**config.mk**
```make
export PLATFORM = ihp-sg13g2
export DESIGN_NAME = i2c_scl_sched_flat
export DESIGN_NICKNAME = d
export VERILOG_FILES = /design/src/rtl/i2c_pkg.sv /design/src/rtl/i2c_scl_sched_if.sv /design/src/rtl/i2c_sync2.sv /design/src/rtl/i2c_scl_sched.sv /design/src/flat_wrapper.sv
export SDC_FILE = /design/constraint.sdc
export NUM_CORES = 1
export LEC_CHECK = 0
export ABC_AREA = 1
export CORE_AREA = 17 17 83 86
export DETAILED_ROUTE_END_ITERATION = 12
export DIE_AREA = 0 0 100 103
export DONT_BUFFER_PORTS = 1
export PLACE_DENSITY = 0.71
export SYNTH_ARGS = -nofsm -noshare
export SYNTH_HDL_FRONTEND = slang
export SYNTH_SLANG_ARGS = --single-unit
```
**constraint.sdc**
```tcl
create_clock -name clk -period 2 [get_ports clk]
set_input_delay 0.4 -clock clk [delete_from_list [all_inputs] [get_ports clk]]
set_output_delay 0.4 -clock clk [all_outputs]
set_load 0.05 [all_outputs]
```
**src/rtl/i2c_pkg.sv**
```systemverilog
// Shared definitions for the I2C master clocking blocks.
// Contents: speed codes, FSM state and quarter-phase encodings, and the
// quarter-period lookup qcnt_for() used by the SCL scheduler.
package i2c_pkg;

  localparam logic [1:0] SPD_10K  = 2'd0;
  localparam logic [1:0] SPD_100K = 2'd1;
  localparam logic [1:0] SPD_400K = 2'd2;

  typedef enum logic {
    StIdle,
    StRun
  } state_e;

  // Q0/Q1: SCL driven low, Q2/Q3: SCL released.
  typedef enum logic [1:0] {
    Q0,
    Q1,
    Q2,
    Q3
  } quarter_e;

  // Quarter-period length for a rate code; the reserved code runs at 100 kHz.
  function automatic logic [10:0] qcnt_for(input logic [1:0]  spd,
                                           input int unsigned q10k,
                                           input int unsigned q100k,
                                           input int unsigned q400k);
    logic [10:0] r;
    case (spd)
      SPD_10K:  r = 11'(q10k);
      SPD_400K: r = 11'(q400k);
      default:  r = 11'(q100k);
    endcase
    return r;
  endfunction

endpackage

```
**src/rtl/i2c_scl_sched_if.sv**
```systemverilog
// Bus bundle between the byte/bit engine (master side) and the SCL scheduler
// (slave side).
//   en, speed_sel, scl_in       : into the scheduler
//   scl_oe, tick_*, busy,
//   speed_active, stretching,
//   stretch_timeout             : out of the scheduler
interface i2c_scl_sched_if;
  logic       en;
  logic [1:0] speed_sel;
  logic       scl_in;
  logic       scl_oe;
  logic       tick_low_mid;
  logic       tick_rise;
  logic       tick_high_mid;
  logic       tick_fall;
  logic       busy;
  logic [1:0] speed_active;
  logic       stretching;
  logic       stretch_timeout;

  modport master (
    output en, speed_sel, scl_in,
    input  scl_oe, tick_low_mid, tick_rise, tick_high_mid, tick_fall, busy,
           speed_active, stretching, stretch_timeout
  );

  modport slave (
    input  en, speed_sel, scl_in,
    output scl_oe, tick_low_mid, tick_rise, tick_high_mid, tick_fall, busy,
           speed_active, stretching, stretch_timeout
  );
endinterface

```
**src/rtl/i2c_sync2.sv**
```systemverilog
// Two-flop synchronizer for an asynchronous pad level (SCL now, SDA later).
//   clk, reset : system clock, synchronous active-high reset
//   d_i        : asynchronous input
//   q_o        : synchronized level, two cycles of latency
module i2c_sync2 #(
  parameter logic ResetVal = 1'b1
) (
  input  logic clk,
  input  logic reset,
  input  logic d_i,
  output logic q_o
);

  logic [1:0] sync_q;

  always_ff @(posedge clk) begin
    if (reset) begin
      sync_q <= {2{ResetVal}};
    end else begin
      sync_q <= {sync_q[0], d_i};
    end
  end

  assign q_o = sync_q[1];

endmodule

```
**src/rtl/i2c_scl_sched.sv**
```systemverilog
// SCL clock-train scheduler. Runs SCL through four quarter-phases at the
// latched rate, emits one-cycle phase strobes, and waits in Q2 while a slave
// stretches the clock.
//   clk, reset : system clock, synchronous active-high reset
//   bus        : i2c_scl_sched_if.slave (en/speed_sel/scl_in in; scl_oe,
//                tick_*, busy, speed_active, stretching, stretch_timeout out)
// Build option I2C_SCL_STRETCH_TIMEOUT_EN: abort the train after STRETCH_MAX
// consecutive stretching cycles; without it stretching is unbounded and
// stretch_timeout stays 0.
module i2c_scl_sched
  import i2c_pkg::*;
#(
  parameter int unsigned CLK_FREQUENCY = 50000000,
  parameter int unsigned QCNT_10K      = CLK_FREQUENCY / (4 * 10000),
  parameter int unsigned QCNT_100K     = CLK_FREQUENCY / (4 * 100000),
  parameter int unsigned QCNT_400K     = CLK_FREQUENCY / (4 * 400000),
  parameter int unsigned STRETCH_MAX   = 50000
) (
  input logic            clk,
  input logic            reset,
  i2c_scl_sched_if.slave bus
);

  state_e      state_q;
  quarter_e    quarter_q;
  logic [10:0] cnt_q;
  logic [1:0]  speed_q;
  logic        scl_oe_q, busy_q, stretch_timeout_q;
  logic        tick_lm_q, tick_rise_q, tick_hm_q, tick_fall_q;

  logic        scl_sync;
  logic        stretching;
  logic        cnt_adv;
  logic        cnt_wrap;
  logic        timeout_hit;
  logic [10:0] qcnt;

  i2c_sync2 #(
    .ResetVal(1'b1)
  ) u_scl_sync (
    .clk  (clk),
    .reset(reset),
    .d_i  (bus.scl_in),
    .q_o  (scl_sync)
  );

  assign qcnt       = qcnt_for(speed_q, QCNT_10K, QCNT_100K, QCNT_400K);
  assign cnt_wrap   = (cnt_q == qcnt - 11'd1);
  assign stretching = (state_q == StRun) && (quarter_q == Q2) && !scl_sync;
  // Q2 only progresses once the released line is actually seen high.
  assign cnt_adv    = (quarter_q != Q2) || scl_sync;

`ifdef I2C_SCL_STRETCH_TIMEOUT_EN
  logic [15:0] stretch_cnt_q;

  assign timeout_hit = stretching && (stretch_cnt_q == 16'(STRETCH_MAX - 1));

  always_ff @(posedge clk) begin
    if (reset || !stretching || timeout_hit) begin
      stretch_cnt_q <= '0;
    end else begin
      stretch_cnt_q <= stretch_cnt_q + 16'd1;
    end
  end
`else
  // No limit in this build: the train waits on the slave indefinitely.
  assign timeout_hit = (STRETCH_MAX == 0) && 1'b0;
`endif

  always_ff @(posedge clk) begin
    if (reset) begin
      state_q           <= StIdle;
      quarter_q         <= Q0;
      cnt_q             <= '0;
      speed_q           <= SPD_100K;
      scl_oe_q          <= 1'b0;
      busy_q            <= 1'b0;
      stretch_timeout_q <= 1'b0;
      tick_lm_q         <= 1'b0;
      tick_rise_q       <= 1'b0;
      tick_hm_q         <= 1'b0;
      tick_fall_q       <= 1'b0;
    end else begin
      tick_lm_q         <= 1'b0;
      tick_rise_q       <= 1'b0;
      tick_hm_q         <= 1'b0;
      tick_fall_q       <= 1'b0;
      stretch_timeout_q <= 1'b0;
      unique case (state_q)
        StIdle: begin
          if (bus.en) begin
            state_q   <= StRun;
            speed_q   <= bus.speed_sel;
            quarter_q <= Q0;
            cnt_q     <= '0;
            scl_oe_q  <= 1'b1;
            busy_q    <= 1'b1;
          end
        end
        StRun: begin
          if (timeout_hit) begin
            state_q           <= StIdle;
            quarter_q         <= Q0;
            cnt_q             <= '0;
            scl_oe_q          <= 1'b0;
            busy_q            <= 1'b0;
            stretch_timeout_q <= 1'b1;
          end else if (cnt_adv) begin
            if (cnt_wrap) begin
              cnt_q <= '0;
              unique case (quarter_q)
                Q0: begin
                  quarter_q <= Q1;
                  tick_lm_q <= 1'b1;
                end
                Q1: begin
                  quarter_q   <= Q2;
                  tick_rise_q <= 1'b1;
                  scl_oe_q    <= 1'b0;
                end
                Q2: begin
                  quarter_q <= Q3;
                  tick_hm_q <= 1'b1;
                end
                Q3: begin
                  quarter_q <= Q0;
                  if (bus.en) begin
                    tick_fall_q <= 1'b1;
                    scl_oe_q    <= 1'b1;
                  end else begin
                    // Stop leaves SCL released; no bit boundary is signalled.
                    state_q <= StIdle;
                    busy_q  <= 1'b0;
                  end
                end
              endcase
            end else begin
              cnt_q <= cnt_q + 11'd1;
            end
          end
        end
      endcase
    end
  end

  assign bus.scl_oe          = scl_oe_q;
  assign bus.tick_low_mid    = tick_lm_q;
  assign bus.tick_rise       = tick_rise_q;
  assign bus.tick_high_mid   = tick_hm_q;
  assign bus.tick_fall       = tick_fall_q;
  assign bus.busy            = busy_q;
  assign bus.speed_active    = speed_q;
  assign bus.stretching      = stretching;
  assign bus.stretch_timeout = stretch_timeout_q;

endmodule

```
**src/flat_wrapper.sv**
```systemverilog
// flat-port wrapper written by rule: the top's interface ports become plain ports
module i2c_scl_sched_flat import i2c_pkg::*;
#(
  parameter int unsigned CLK_FREQUENCY = 50000000,
  parameter int unsigned QCNT_10K      = CLK_FREQUENCY / (4 * 10000),
  parameter int unsigned QCNT_100K     = CLK_FREQUENCY / (4 * 100000),
  parameter int unsigned QCNT_400K     = CLK_FREQUENCY / (4 * 400000),
  parameter int unsigned STRETCH_MAX   = 50000
)
  (clk, reset, bus_en, bus_speed_sel, bus_scl_in, bus_scl_oe, bus_tick_low_mid, bus_tick_rise, bus_tick_high_mid, bus_tick_fall, bus_busy, bus_speed_active, bus_stretching, bus_stretch_timeout);
  i2c_scl_sched_if bus_i ();
  input logic clk;
  input logic reset;
  input wire logic [$bits(bus_i.en)-1:0] bus_en;
  input wire logic [$bits(bus_i.speed_sel)-1:0] bus_speed_sel;
  input wire logic [$bits(bus_i.scl_in)-1:0] bus_scl_in;
  output wire logic [$bits(bus_i.scl_oe)-1:0] bus_scl_oe;
  output wire logic [$bits(bus_i.tick_low_mid)-1:0] bus_tick_low_mid;
  output wire logic [$bits(bus_i.tick_rise)-1:0] bus_tick_rise;
  output wire logic [$bits(bus_i.tick_high_mid)-1:0] bus_tick_high_mid;
  output wire logic [$bits(bus_i.tick_fall)-1:0] bus_tick_fall;
  output wire logic [$bits(bus_i.busy)-1:0] bus_busy;
  output wire logic [$bits(bus_i.speed_active)-1:0] bus_speed_active;
  output wire logic [$bits(bus_i.stretching)-1:0] bus_stretching;
  output wire logic [$bits(bus_i.stretch_timeout)-1:0] bus_stretch_timeout;
  assign bus_i.en = bus_en;
  assign bus_i.speed_sel = bus_speed_sel;
  assign bus_i.scl_in = bus_scl_in;
  assign bus_scl_oe = bus_i.scl_oe;
  assign bus_tick_low_mid = bus_i.tick_low_mid;
  assign bus_tick_rise = bus_i.tick_rise;
  assign bus_tick_high_mid = bus_i.tick_high_mid;
  assign bus_tick_fall = bus_i.tick_fall;
  assign bus_busy = bus_i.busy;
  assign bus_speed_active = bus_i.speed_active;
  assign bus_stretching = bus_i.stretching;
  assign bus_stretch_timeout = bus_i.stretch_timeout;
  i2c_scl_sched #(.CLK_FREQUENCY(CLK_FREQUENCY), .QCNT_10K(QCNT_10K), .QCNT_100K(QCNT_100K), .QCNT_400K(QCNT_400K), .STRETCH_MAX(STRETCH_MAX)) u_core (.clk(clk), .reset(reset), .bus(bus_i));
endmodule
```
== Word-level counts from Yosys, hierarchy flattened ==
Index checks and enable logic that the tools add are counted.

* Eq/ne operators: 12
* Reductions and logical operators: 13
* Multiplexer cells: 29
* Add/subtract/negate cells: 2
* Bitwise operators: 4

{| class="wikitable"
|+ Operator list
! cell !! number
|-
| case mux 11 bit (2 select lines) || 2
|-
| two-way mux 11 bit || 3
|-
| two-way mux 1 bit || 15
|-
| != test 2 bit (second input constant) || 6
|-
| adder 11 x 1 -> 11 bit (second input constant) || 1
|-
| equality test 11 bit || 1
|-
| subtractor 11 x 1 -> 11 bit (second input constant) || 1
|-
| case mux 1 bit (2 select lines) || 4
|-
| case mux 2 bit (4 select lines) || 1
|-
| equality test 2 bit (second input constant) || 3
|-
| two-way mux 2 bit || 3
|-
| AND reduction 3 bit || 2
|-
| AND reduction 5 bit || 1
|-
| OR reduction 5 bit || 1
|-
| logical NOT 2 bit || 2
|-
| NOT 1 bit || 4
|-
| case mux 2 bit (2 select lines) || 1
|-
| AND reduction 2 bit || 2
|-
| OR reduction 4 bit || 1
|-
| != test 3 bit (second input constant) || 1
|-
| equality test 2 x 1 -> 1 bit (second input constant) || 1
|-
| logical AND 1 bit || 2
|-
| logical NOT 1 bit || 1
|-
| logical OR 1 bit || 1
|}

* Word-level logic and storage cells: 71
* Output and inout port bits: 10
* Input bits: 6
* Bits in registers: 24

== Logic depth before layout (Yosys ltp) ==
Gate-level depths: netlist of the first run.

* Word-level depth: 7
* Gate-level depth with buffers: 11
* Mapped depth without buffers: 11

== Modules after synthesis ==
A second synthesis of the first run with hierarchy kept.

* Cell total of the unflattened synthesis: 155
* Area total of the unflattened synthesis: 2,264.4 um^2

{| class="wikitable"
|+ Modules (own cells, without submodules)
! module !! sequential area each (um^2) !! cells an instance !! area each (um^2) !! times used
|-
| i2c_scl_sched || 1,077.8 || 147 || 2,112.0 || 1
|-
| i2c_sync2 || 98.0 || 8 || 152.4 || 1
|}

== Least setup slack after synthesis of the first run ==
No wires, ideal clock.

* Path type: register -> output
* Start: register u_core.quarter_q[0]
* End: output port bus_stretching
* Buffers on the path: 0
* Stages on the path, launching flop included: 4
* Arrival time: 747 ps
* Slack: 853 ps
* Data required time: 1,600 ps
* Cell sequence: dfrbpq_1 inv_4 nand3b_1 nor2_1

* Word-level cells in the longest chain between the ends: 3

{| class="wikitable"
|+ RTL lines
! item !! line !! text
|-
| start: declaration || i2c_scl_sched.sv:25 || <nowiki>quarter_e quarter_q;</nowiki>
|-
| start signal: assignment || i2c_scl_sched.sv:73 || <nowiki>quarter_q <= Q0;</nowiki>
|-
| start signal: assignment || i2c_scl_sched.sv:94 || <nowiki>quarter_q <= Q0;</nowiki>
|-
| start signal: assignment || i2c_scl_sched.sv:103 || <nowiki>quarter_q <= Q0;</nowiki>
|-
| equality test 2 bit || i2c_scl_sched.sv:49 || <nowiki>assign stretching = (state_q == StRun) && (quarter_q == Q2) && !scl_sync;</nowiki>
|-
| logical AND 1 bit (2 in a row) || i2c_scl_sched.sv:49 ||
|-
| end: declaration || flat_wrapper.sv:24 || <nowiki>output wire logic [$bits(bus_i.stretching)-1:0] bus_stretching;</nowiki>
|}

No other way between the ends.

== Worst setup path after layout of the first run ==
Ends and elaborated chain as after synthesis.

==> metrics.md, run 1 <==
| Metric | Value |
|---|---|
| Run status | `finished clean` |
| Top Metal Used | `Metal4` |
| Layout area overhead | `9.18%` |
| Post-synth top area share | `52.6%` |
| Syn Inst Count | `150` |
| Most frequent cells after synthesis | `dfrbpq_1 (24), nor2_1 (23), nand2_1 (20), inv_1 (16), a21oi_1 (11)` |
| Die H | `103 um` |
| TritonCTS clock tree | `done` |
| Detailed Place HPWL | `2690 um` |
| Clock transition at path regs | `60 ps` |
| Diodes inserted | `0` |
| GPL Wtd Cong | `0.462` |
| First-pass GRT wire length | `5410 um` |
| Hold-fix buffers, CTS | `0` |
| Wire length on Metal2 | `1630 um` |
| Largest net degree at the start of global routing | `9` |
| Fin crit period | `1460 ps` |
| Fmax | `0.683 GHz` |
| Well Taps | `0` |
| Area of the core | `4190 um2` |
| Vias in the first global route | `939` |
| H-tree depth | `2` |
| Unrepaired setup endpoints after global routing | `no` |
| Family with the most delay on the worst path | `simple AND/OR/NAND/NOR gates` |
| Detail Route Antenna Nets | `0` |
| Die footprint | `10300 um2` |
| Clock Latency Late Sink | `200 ps` |
| Power Density | `353 nW/um2` |
| Buf/Inv on CP | `1` |
| GRT Total Usage | `4.93%` |
| Grt total ovfl | `0` |
| Pre-Repair DR Iteration Count | `4` |
| Max-fanout violation count | `0` |
| Layout cell share with drive strength beyond 1 | `11.3%` |
| Clk buf depth | `2` |
| Initial cell density of the core | `53.2%` |
| Wire length on Metal4 | `101 um` |
| I/O pin count | `16` |
| Leakage Power | `116 nW` |
| Delay of the slowest critical-path stage | `390 ps` |
| Setup bufs post-CTS | `0` |
| Port buffer count | `0` |
| Dominant cells by area after synthesis | `dfrbpq_1 (53%), nor2_1 (7.5%), nand2_1 (6.5%)` |
| Yosys reg bits | `24` |
| Initial antenna violation count | `0` |
| Min setup slack post-route | `536 ps` |
| Peak VDD IR | `2400 uV` |
| Slew @ Worst Pin | `435 ps` |
| Rows | `17` |
| Cell Chain, Critical Path | `inv_4, nand3b_1, nor2_1` |
| R2r setup slk | `730 ps` |
| Setup crit end kind | `output port` |
| CP Launch Type | `flip-flop` |
| Drt via density | `5.38` |
| Number of distinct library cells after synthesis | `27` |
| Total CTS buffers | `5` |
| Max_slew headroom | `82.6%` |
| PostCTS Resize Cnt | `0` |
| Clk sinks | `24` |
| Post-synth top area cell | `dfrbpq_1` |
| Layout Skew | `1.19 ps` |
| Final Net Count | `185` |
| Max_cap viols | `0` |
| Critical-path top delay cell | `nor2_1` |
| Yosys warns | `1` |
| Final setup viols | `0` |
| Area of the mapped netlist | `2230 um2` |
| Primary FF master, synth | `dfrbpq_1` |
| Metal3 wire length | `1500 um` |
| DR vias | `952` |
| Worst EP arrival | `1060 ps` |
| WS Path Type | `flip-flop to output port` |
| Slew Viols, Final | `0` |
| Final Total Pwr | `0.860 mW` |
| Wirelength per Cell | `18.2 um` |
| Worst path required time | `1600 ps` |
| Post-Syn Area per Cell | `14.9 um2` |
| Critical path peak fanout | `7` |
| Routed WL | `3230 um` |
| Count leader, synth | `dfrbpq_1` |
| Fin crit share | `73.2%` |
| Die width | `100 um` |
| Final hold violation count | `0` |
| Hold Crit Class | `input port to flip-flop` |
| DR iter-0 viols | `60` |
| Sequential area share after synthesis | `52.6%` |
| Clk root buf | `buf_2` |
| # DRC | `0` |
| Dpl ws | `727 ps` |
| Setup TNS Final | `0 ps` |
-- through the flow --
step,cells,area [um2],utilization [%],hold slack [ps]
after floorplan,173,2400,-,253
after global placement,172,2390,57.1,257
after detailed placement,172,2390,57.1,260
after CTS,177,2440,58.1,253
after global routing,177,2440,58.1,222
final,177,2440,58.1,251
-- per-layer routing --
metal / vias up / global-route usage (%)
Metal1: 525 / -
Metal2: 409 / 12.5
Metal3: 18 / 7.56
Metal4: 0 / 0.183
Metal5: - / 0
-- cell type report --
class                   instances  area, um2
fillers                       233       1760
flip-flops and latches         24       1180
multi-input cells             103        913
tie cells                      25        181
inverters                      20        123
clock buffers                   5       45.4
-- power breakdown --
part / internal [mW] / total [mW] / switching [mW]
sequential: 0.656 / 0.676 / 0.0204
clock: 0.0498 / 0.137 / 0.0870
combinational: 0.0143 / 0.0468 / 0.0325
total: 0.720 / 0.860 / 0.140
-- sequential cells by signal (all words and copies together) (netlist names), 2 cells and up --
register,flops
u_core.bus.speed_active,2
u_core.cnt_q,11
u_core.u_scl_sync.sync_q,2
u_core.quarter_q,2
-- worst register-to-register path: stages, from the launching register on --
cell,delay [ps]
dfrbpq_1,380
nor2_2,100
nor2b_1,90
nand2_1,30
nand2_1,60
nand2_1,70
nand2_2,80
nand2_2,70
nand2_2,130
nor3_1,130
-- cells in the final DEF, fill, tap and decap left out, drive strengths merged, types with 2 or more instances in the layout --
cell,instances
xnor2,2
nor2b,4
nand2b,7
o21ai,5
inv,20
buf,5
nor2,27
tiehi,24
a21oi,12
nand2,24
nand3,5
dfrbpq,24
nor3,11
-- logic make-up (layout without fill, tap and decap cells) --
logic type                after synthesis  after routing  share of synthesized area [%]
DFF                                    24             24                           52.6
other                                   2             25                          0.650
buffers and inverters                  21             25                           5.85
AOI/OAI and AO/OA                      18             18                           7.72
and+or+nand+nor                        83             83                           31.8
xor gates and xnor gates                2              2                           1.30
-- final timing paths --
kind                                      end                        start  cells past startpoint
hold reg to reg   u_core.u_scl_sync.sync_q[1]  u_core.u_scl_sync.sync_q[0]                      1
setup reg to reg              u_core.cnt_q[1]   u_core.bus.speed_active[1]                      9
setup / recovery               bus_stretching          u_core.quarter_q[0]                      3
hold / removal                u_core.bus.busy                        reset                      1
Note: power is estimated with default switching activity, not from simulation.
==> inputs of run 2 (changes only) <==
--- a/config.mk
+++ b/config.mk
@@ -5,10 +5,10 @@
 export SDC_FILE = /design/constraint.sdc
 export NUM_CORES = 1
 export LEC_CHECK = 0
-export ABC_AREA = 1
-export CORE_AREA = 17 17 83 86
+export ABC_AREA = 0
+export CORE_AREA = 17 17 84 87
 export DETAILED_ROUTE_END_ITERATION = 12
-export DIE_AREA = 0 0 100 103
+export DIE_AREA = 0 0 101 104
 export DONT_BUFFER_PORTS = 1
 export PLACE_DENSITY = 0.71
 export SYNTH_ARGS = -nofsm -noshare
==> constraint.sdc (replaced) <==
create_clock -name clk -period 1.4 [get_ports clk]
set_input_delay 0.28 -clock clk [delete_from_list [all_inputs] [get_ports clk]]
set_output_delay 0.28 -clock clk [all_outputs]
set_load 0.05 [all_outputs]
==> metrics.md, run 2 <==
| Metric | Value |
|---|---|
| Clk sinks | `24` |
| NetSw | `0.197 mW` |
| GRT Total Usage | `5.36%` |
| Clock Latency Late Sink | `200 ps` |
| Layout Skew | `4.57 ps` |
| Most frequent cells after synthesis | `dfrbpq_1 (24), and2_1 (10), inv_1 (9), nand3_1 (9), nor3_1 (9)` |
| Setup crit end kind | `output port` |
| Syn Inst Count | `139` |
| Die H | `104 um` |
| Layout cell share with drive strength beyond 1 | `5.65%` |
| Fin crit share | `89.7%` |
| GRT busiest layer | `Metal2` |
| Routed WL | `3640 um` |
| Layout area overhead | `12.9%` |
| Detailed Place HPWL | `2870 um` |
| Post-synth top area share | `51.4%` |
| Power Density | `477 nW/um2` |
| Largest register by flop count | `u_core.cnt_q` |
| Wirelength per Cell | `20.6 um` |
| Hold-fix buffers, CTS | `0` |
| Dominant cells by area after synthesis | `dfrbpq_1 (51%), and2_1 (4.0%), nand3_1 (3.6%)` |
| Post-Syn Area per Cell | `16.4 um2` |
| Buf/Inv on CP | `3` |
| Sequential area share after synthesis | `51.4%` |
| Critical-path top delay cell | `dfrbpq_1` |
| Well Taps | `0` |
| Max-fanout violation count | `0` |
| Largest net degree at the start of global routing | `14` |
| GR Layer Usage Metal3 | `7.92%` |
| Delay of the slowest critical-path stage | `240 ps` |
| Rows | `18` |
| Primary FF master, synth | `dfrbpq_1` |
| Filler cells | `257` |
| CP Launch Type | `flip-flop` |
| TritonCTS clock tree | `done` |
| Slew Viols, Final | `0` |
| Clk root buf | `buf_2` |
| Slew @ Worst Pin | `304 ps` |
| Wire length on Metal2 | `1940 um` |
| Worst hold slack | `131 ps` |
| Run status | `finished clean` |
| Multi-input logic area | `1020 um2` |
| Final setup viols | `0` |
| Yosys warns | `1` |
| Fin crit period | `1260 ps` |
| Metal4 Use GR | `0.335%` |
| Clk buf depth | `2` |
| Metal3 wire length | `1510 um` |
| Clock transition at path regs | `70 ps` |
| WS Path Type | `flip-flop to output port` |
| Internal Pwr Total | `1.04 mW` |
| Total CTS buffers | `5` |
| Initial antenna violation count | `0` |
| Initial cell density of the core | `50.4%` |
| Gate power share | `5.7%` |
| Hold Crit Class | `input port to flip-flop` |
| Yosys reg bits | `24` |
| Die footprint | `10500 um2` |
| DR vias | `1054` |
| Max reg flops | `11` |
| Count leader, synth | `dfrbpq_1` |
| Leakage Power | `128 nW` |
| Diodes inserted | `0` |
| FF-to-FF path depth | `6` |
| Final hold violation count | `0` |
| Final Net Count | `185` |
| Peak VDD IR | `3640 uV` |
| Post-synth top area cell | `dfrbpq_1` |
| Pre-Repair DR Iteration Count | `4` |
| Grt total ovfl | `0` |
| Switching Fraction | `16.0%` |
| GPL Wtd Cong | `0.476` |
| DR iter-0 viols | `82` |
| Vias in the first global route | `1031` |
| Worst path required time | `1120 ps` |
| Clock power frac | `16.3%` |
| Unrepaired setup endpoints after global routing | `no` |
| Critical path peak fanout | `7` |
| Die width | `101 um` |
| Number of distinct library cells after synthesis | `28` |
| Cell Chain, Critical Path | `inv_2, nand4_1, inv_2, buf_4` |
| Port buffer count | `0` |
| Family with the most delay on the worst path | `buffers and inverters` |
| Setup TNS Final | `0 ps` |
| CP most frequent cell | `inv_2` |
| Reg power frac | `78.0%` |
| Area of the core | `4540 um2` |
| Drt via density | `5.95` |
| Design Area, Final | `2580 um2` |
| Area of the mapped netlist | `2290 um2` |
| Worst EP arrival | `980 ps` |
| Critical Path Stages | `4` |
| Placement Cell Area | `2480 um2` |
| Max_cap viols | `0` |
| Max_slew headroom | `87.9%` |
| First-pass GRT wire length | `6160 um` |
| FF+latch area | `1180 um2` |
| H-tree depth | `2` |
| Metal2 Track Usage GR | `14.2%` |
| Min-Delay Path Depth | `1` |
| Fmax | `0.796 GHz` |
| I/O pin count | `16` |
| Wire length on Metal4 | `154 um` |
| Detail Route Antenna Nets | `0` |
| # DRC | `0` |
| Most frequent cells in the layout | `dfrbpq_1 (24), tiehi (24), buf_1 (11)` |
## run 2: cell types whose count changed in the layout (fill, tap and decap cells not counted), sizes merged, moves of 8 or more
cell / previous run / this run
nor2: 27 / 6
nand2: 24 / 8
and2: 1 / 10
inv: 20 / 10
buf: 5 / 18
a21oi: 12 / 4
## run 2: routing by layer
| metal | share of wire (%) | vias to the layer above |
|---|---|---|
| Metal5 | 0.96 | - |
| Metal4 | 4.2 | 3 |
| Metal3 | 41 | 34 |
| Metal2 | 53 | 462 |
| Metal1 | - | 555 |
## run 2: area by class of cell
cell class	count	area share [%]
Inverter	10	2.25
Timing Repair Buffer	13	4.01
Clock buffer	5	1.76
Multi-Input combinational cell	100	39.4
Tie cell	25	7.03
Sequential cell	24	45.5
## run 2: power groups by stage
stage | Sequential, mW | Clock (mW) | Combinational (mW)
after floorplan | 0.979 | 0 | 0.0540
after global placement | 0.978 | 0 | 0.0659
after detailed placement | 0.979 | 0 | 0.0678
after CTS | 0.961 | 0.213 | 0.0683
after global routing | 0.961 | 0.238 | 0.0791
final | 0.962 | 0.201 | 0.0696
## run 2: worst paths after layout
check                                end  slack (ps)                         from
max                       bus_stretching         140          u_core.quarter_q[0]
min reg2reg  u_core.u_scl_sync.sync_q[1]         290  u_core.u_scl_sync.sync_q[0]
max reg2reg          u_core.quarter_q[0]         180              u_core.cnt_q[2]
min                      u_core.cnt_q[9]         130                        reset
## run 2: logic make-up (layout without fill, tap and decap cells)
kind of cell / count (synthesis) / count (layout) / synth area share [%]
compound gates: 16 / 16 / 7.22
mux: 2 / 2 / 1.59
simple gates: 74 / 74 / 30.6
flops: 24 / 24 / 51.4
buf+inv: 13 / 28 / 3.41
other cells: 2 / 25 / 0.635
xor+xnor: 8 / 8 / 5.08
## run 2: what timing repair did
action	4_1_cts	5_1_grt
setup endpoints to repair	0	2
hold endpoints to repair	0	0
setup buffers	0	6
resized for setup	0	3
## run 2: through the flow
step / util, % / instances / total power [mW] / worst slack, ps
after floorplan: - / 162 / 1.03 / 131
after global placement: 54.7 / 166 / 1.04 / 140
after detailed placement: 54.7 / 166 / 1.05 / 137
after CTS: 55.7 / 171 / 1.24 / 7.37
after global routing: 56.9 / 177 / 1.28 / 24.5
final: 56.9 / 177 / 1.23 / 144
## run 2: worst register-to-register path: cells and delay by family (launching register included)
kind                   cells  stage delay [ps]
and+or+nand+nor            2              290
DFF                        1              240
AOI/OAI and AO/OA          2              230
muxes                      1              170
buffers and inverters      1              160
==> inputs of run 3 (changes only) <==
--- a/config.mk
+++ b/config.mk
@@ -5,7 +5,6 @@
 export SDC_FILE = /design/constraint.sdc
 export NUM_CORES = 1
 export LEC_CHECK = 0
-export ABC_AREA = 0
 export CORE_AREA = 17 17 84 87
 export DETAILED_ROUTE_END_ITERATION = 12
 export DIE_AREA = 0 0 101 104
==> constraint.sdc (replaced) <==
create_clock -name clk -period 1.6 [get_ports clk]
set_input_delay 0.32 -clock clk [delete_from_list [all_inputs] [get_ports clk]]
set_output_delay 0.32 -clock clk [all_outputs]
set_load 0.05 [all_outputs]
==> metrics.md, run 3 (same netlist as run 2, synthesis figures left out) <==
| Metric | Value |
|---|---|
| Max_slew headroom | `86.0%` |
| Max-fanout violation count | `0` |
| Largest register by flop count | `u_core.cnt_q` |
| Die H | `104 um` |
| I/O pin count | `16` |
| Vias in the first global route | `1071` |
| Final Net Count | `178` |
| Run status | `finished clean` |
| Worst EP arrival | `1040 ps` |
| # DRC | `0` |
| Port buffer count | `0` |
| Detail Route Antenna Nets | `0` |
| Fmax | `0.734 GHz` |
| Initial antenna violation count | `0` |
| Drt via density | `5.84` |
| Metal2 Track Usage GR | `13.9%` |
| Setup bufs post-CTS | `0` |
| Clock Latency Late Sink | `200 ps` |
| Switching Fraction | `16.6%` |
| Clk root buf | `buf_2` |
| Hold Crit Class | `input port to flip-flop` |
| Initial cell density of the core | `50.4%` |
| Layout area overhead | `10.2%` |
| Die width | `101 um` |
| Clock power frac | `16.8%` |
| Slew @ Worst Pin | `351 ps` |
| WS Path Type | `flip-flop to output port` |
| Total CTS buffers | `5` |
| Gate power share | `5.7%` |
| CP Launch Type | `flip-flop` |
| Max_cap viols | `0` |
| Metal3 wire length | `1480 um` |
| Unrepaired setup endpoints after global routing | `no` |
| Layout Skew | `6.31 ps` |
| Clock transition at path regs | `70 ps` |
| Setup crit end kind | `output port` |
| Wire length on Metal2 | `1860 um` |
| TritonCTS clock tree | `done` |
| Critical path peak fanout | `6` |
| Fin crit share | `85.2%` |
| Internal Pwr Total | `0.905 mW` |
| Wirelength per Cell | `20.6 um` |
| Max reg flops | `11` |
| Detailed Place HPWL | `2790 um` |
| Most frequent cells in the layout | `dfrbpq_1 (24), tiehi (24), and2_1 (10)` |
| Worst path required time | `1280 ps` |
| Routed WL | `3500 um` |
| GRT Total Usage | `5.23%` |
| GPL Wtd Cong | `0.475` |
| Final Total Pwr | `1.08 mW` |
| Pre-Repair DR Iteration Count | `4` |
| GRT busiest layer | `Metal2` |
| Largest net degree at the start of global routing | `14` |
| Final setup viols | `0` |
| Reg power frac | `77.5%` |
| Fin crit period | `1360 ps` |
| Setup TNS Final | `0 ps` |
| Slew Viols, Final | `0` |
| Diodes inserted | `0` |
| NetSw | `0.180 mW` |
| Well Taps | `0` |
| First-pass GRT wire length | `6000 um` |
| Power Density | `430 nW/um2` |
| Wire length on Metal4 | `154 um` |
| Hold-fix buffers, CTS | `0` |
| Peak VDD IR | `9060 uV` |
| Final hold violation count | `0` |
| Metal4 Use GR | `0.287%` |
| H-tree depth | `2` |
| Die footprint | `10500 um2` |
| Clk sinks | `24` |
| Area of the core | `4540 um2` |
| GR Layer Usage Metal3 | `7.78%` |
| Clk buf depth | `2` |
| PostCTS Resize Cnt | `0` |
| Leakage Power | `130 nW` |
| DR iter-0 viols | `103` |
| Core Util, Final | `55.5%` |
| Grt total ovfl | `0` |
| DR vias | `992` |
| Rows | `18` |
| Layout cell share with drive strength beyond 1 | `4.12%` |
-- run 3: cell count changes in the layout (fill, tap and decap cells not counted), sizes merged --
cell	delta
buf	-7
-- run 3: power groups by stage --
stage	Clock [mW]	Combinational (mW)	Sequential [mW]
floorplan	0	0.0473	0.857
global placement	0	0.0581	0.855
detailed placement	0	0.0608	0.856
CTS	0.191	0.0612	0.840
global route	0.213	0.0713	0.840
finish	0.183	0.0618	0.840
-- run 3: through the flow --
stage | instance area [um2] | std cells | setup WS, ps | hold slack (ps)
after floorplan | 2450 | 162 | 331 | 266
after global placement | 2470 | 165 | 355 | 269
after detailed placement | 2470 | 165 | 308 | 275
after CTS | 2520 | 170 | 217 | 161
after global routing | 2520 | 170 | 111 | 142
final | 2520 | 170 | 237 | 163
-- run 3: path summary, 6_finish.rpt --
path                                       to                   startpoint  slack [ps]  cells past startpoint
setup / recovery               bus_stretching          u_core.quarter_q[0]         240                      4
hold / removal     u_core.bus.speed_active[1]                        reset         160                      1
setup reg to reg            u_core.bus.scl_oe              u_core.cnt_q[3]         280                      5
hold reg to reg   u_core.u_scl_sync.sync_q[1]  u_core.u_scl_sync.sync_q[0]         300                      1
-- run 3: cell type report --
cell class,count,area [um2]
Multi-Input combinational cell,100,1020
Fill cell,269,2020
Inverter,10,56.2
Timing Repair Buffer,6,43.5
Clock buffer,5,45.4
Sequential cell,24,1180
Tie cell,25,181
-- run 3: critical path: stages (launching register included) --
cell	delay, ps
dfrbpq_1	230
inv_1	100
nand4_1	190
inv_2	100
buf_1	220
-- run 3: layer usage --
metal	part of all wire, %	vias up
Metal3	42	27
Metal2	53	423
Metal4	4.4	0
Metal5	0	-
Metal1	-	542
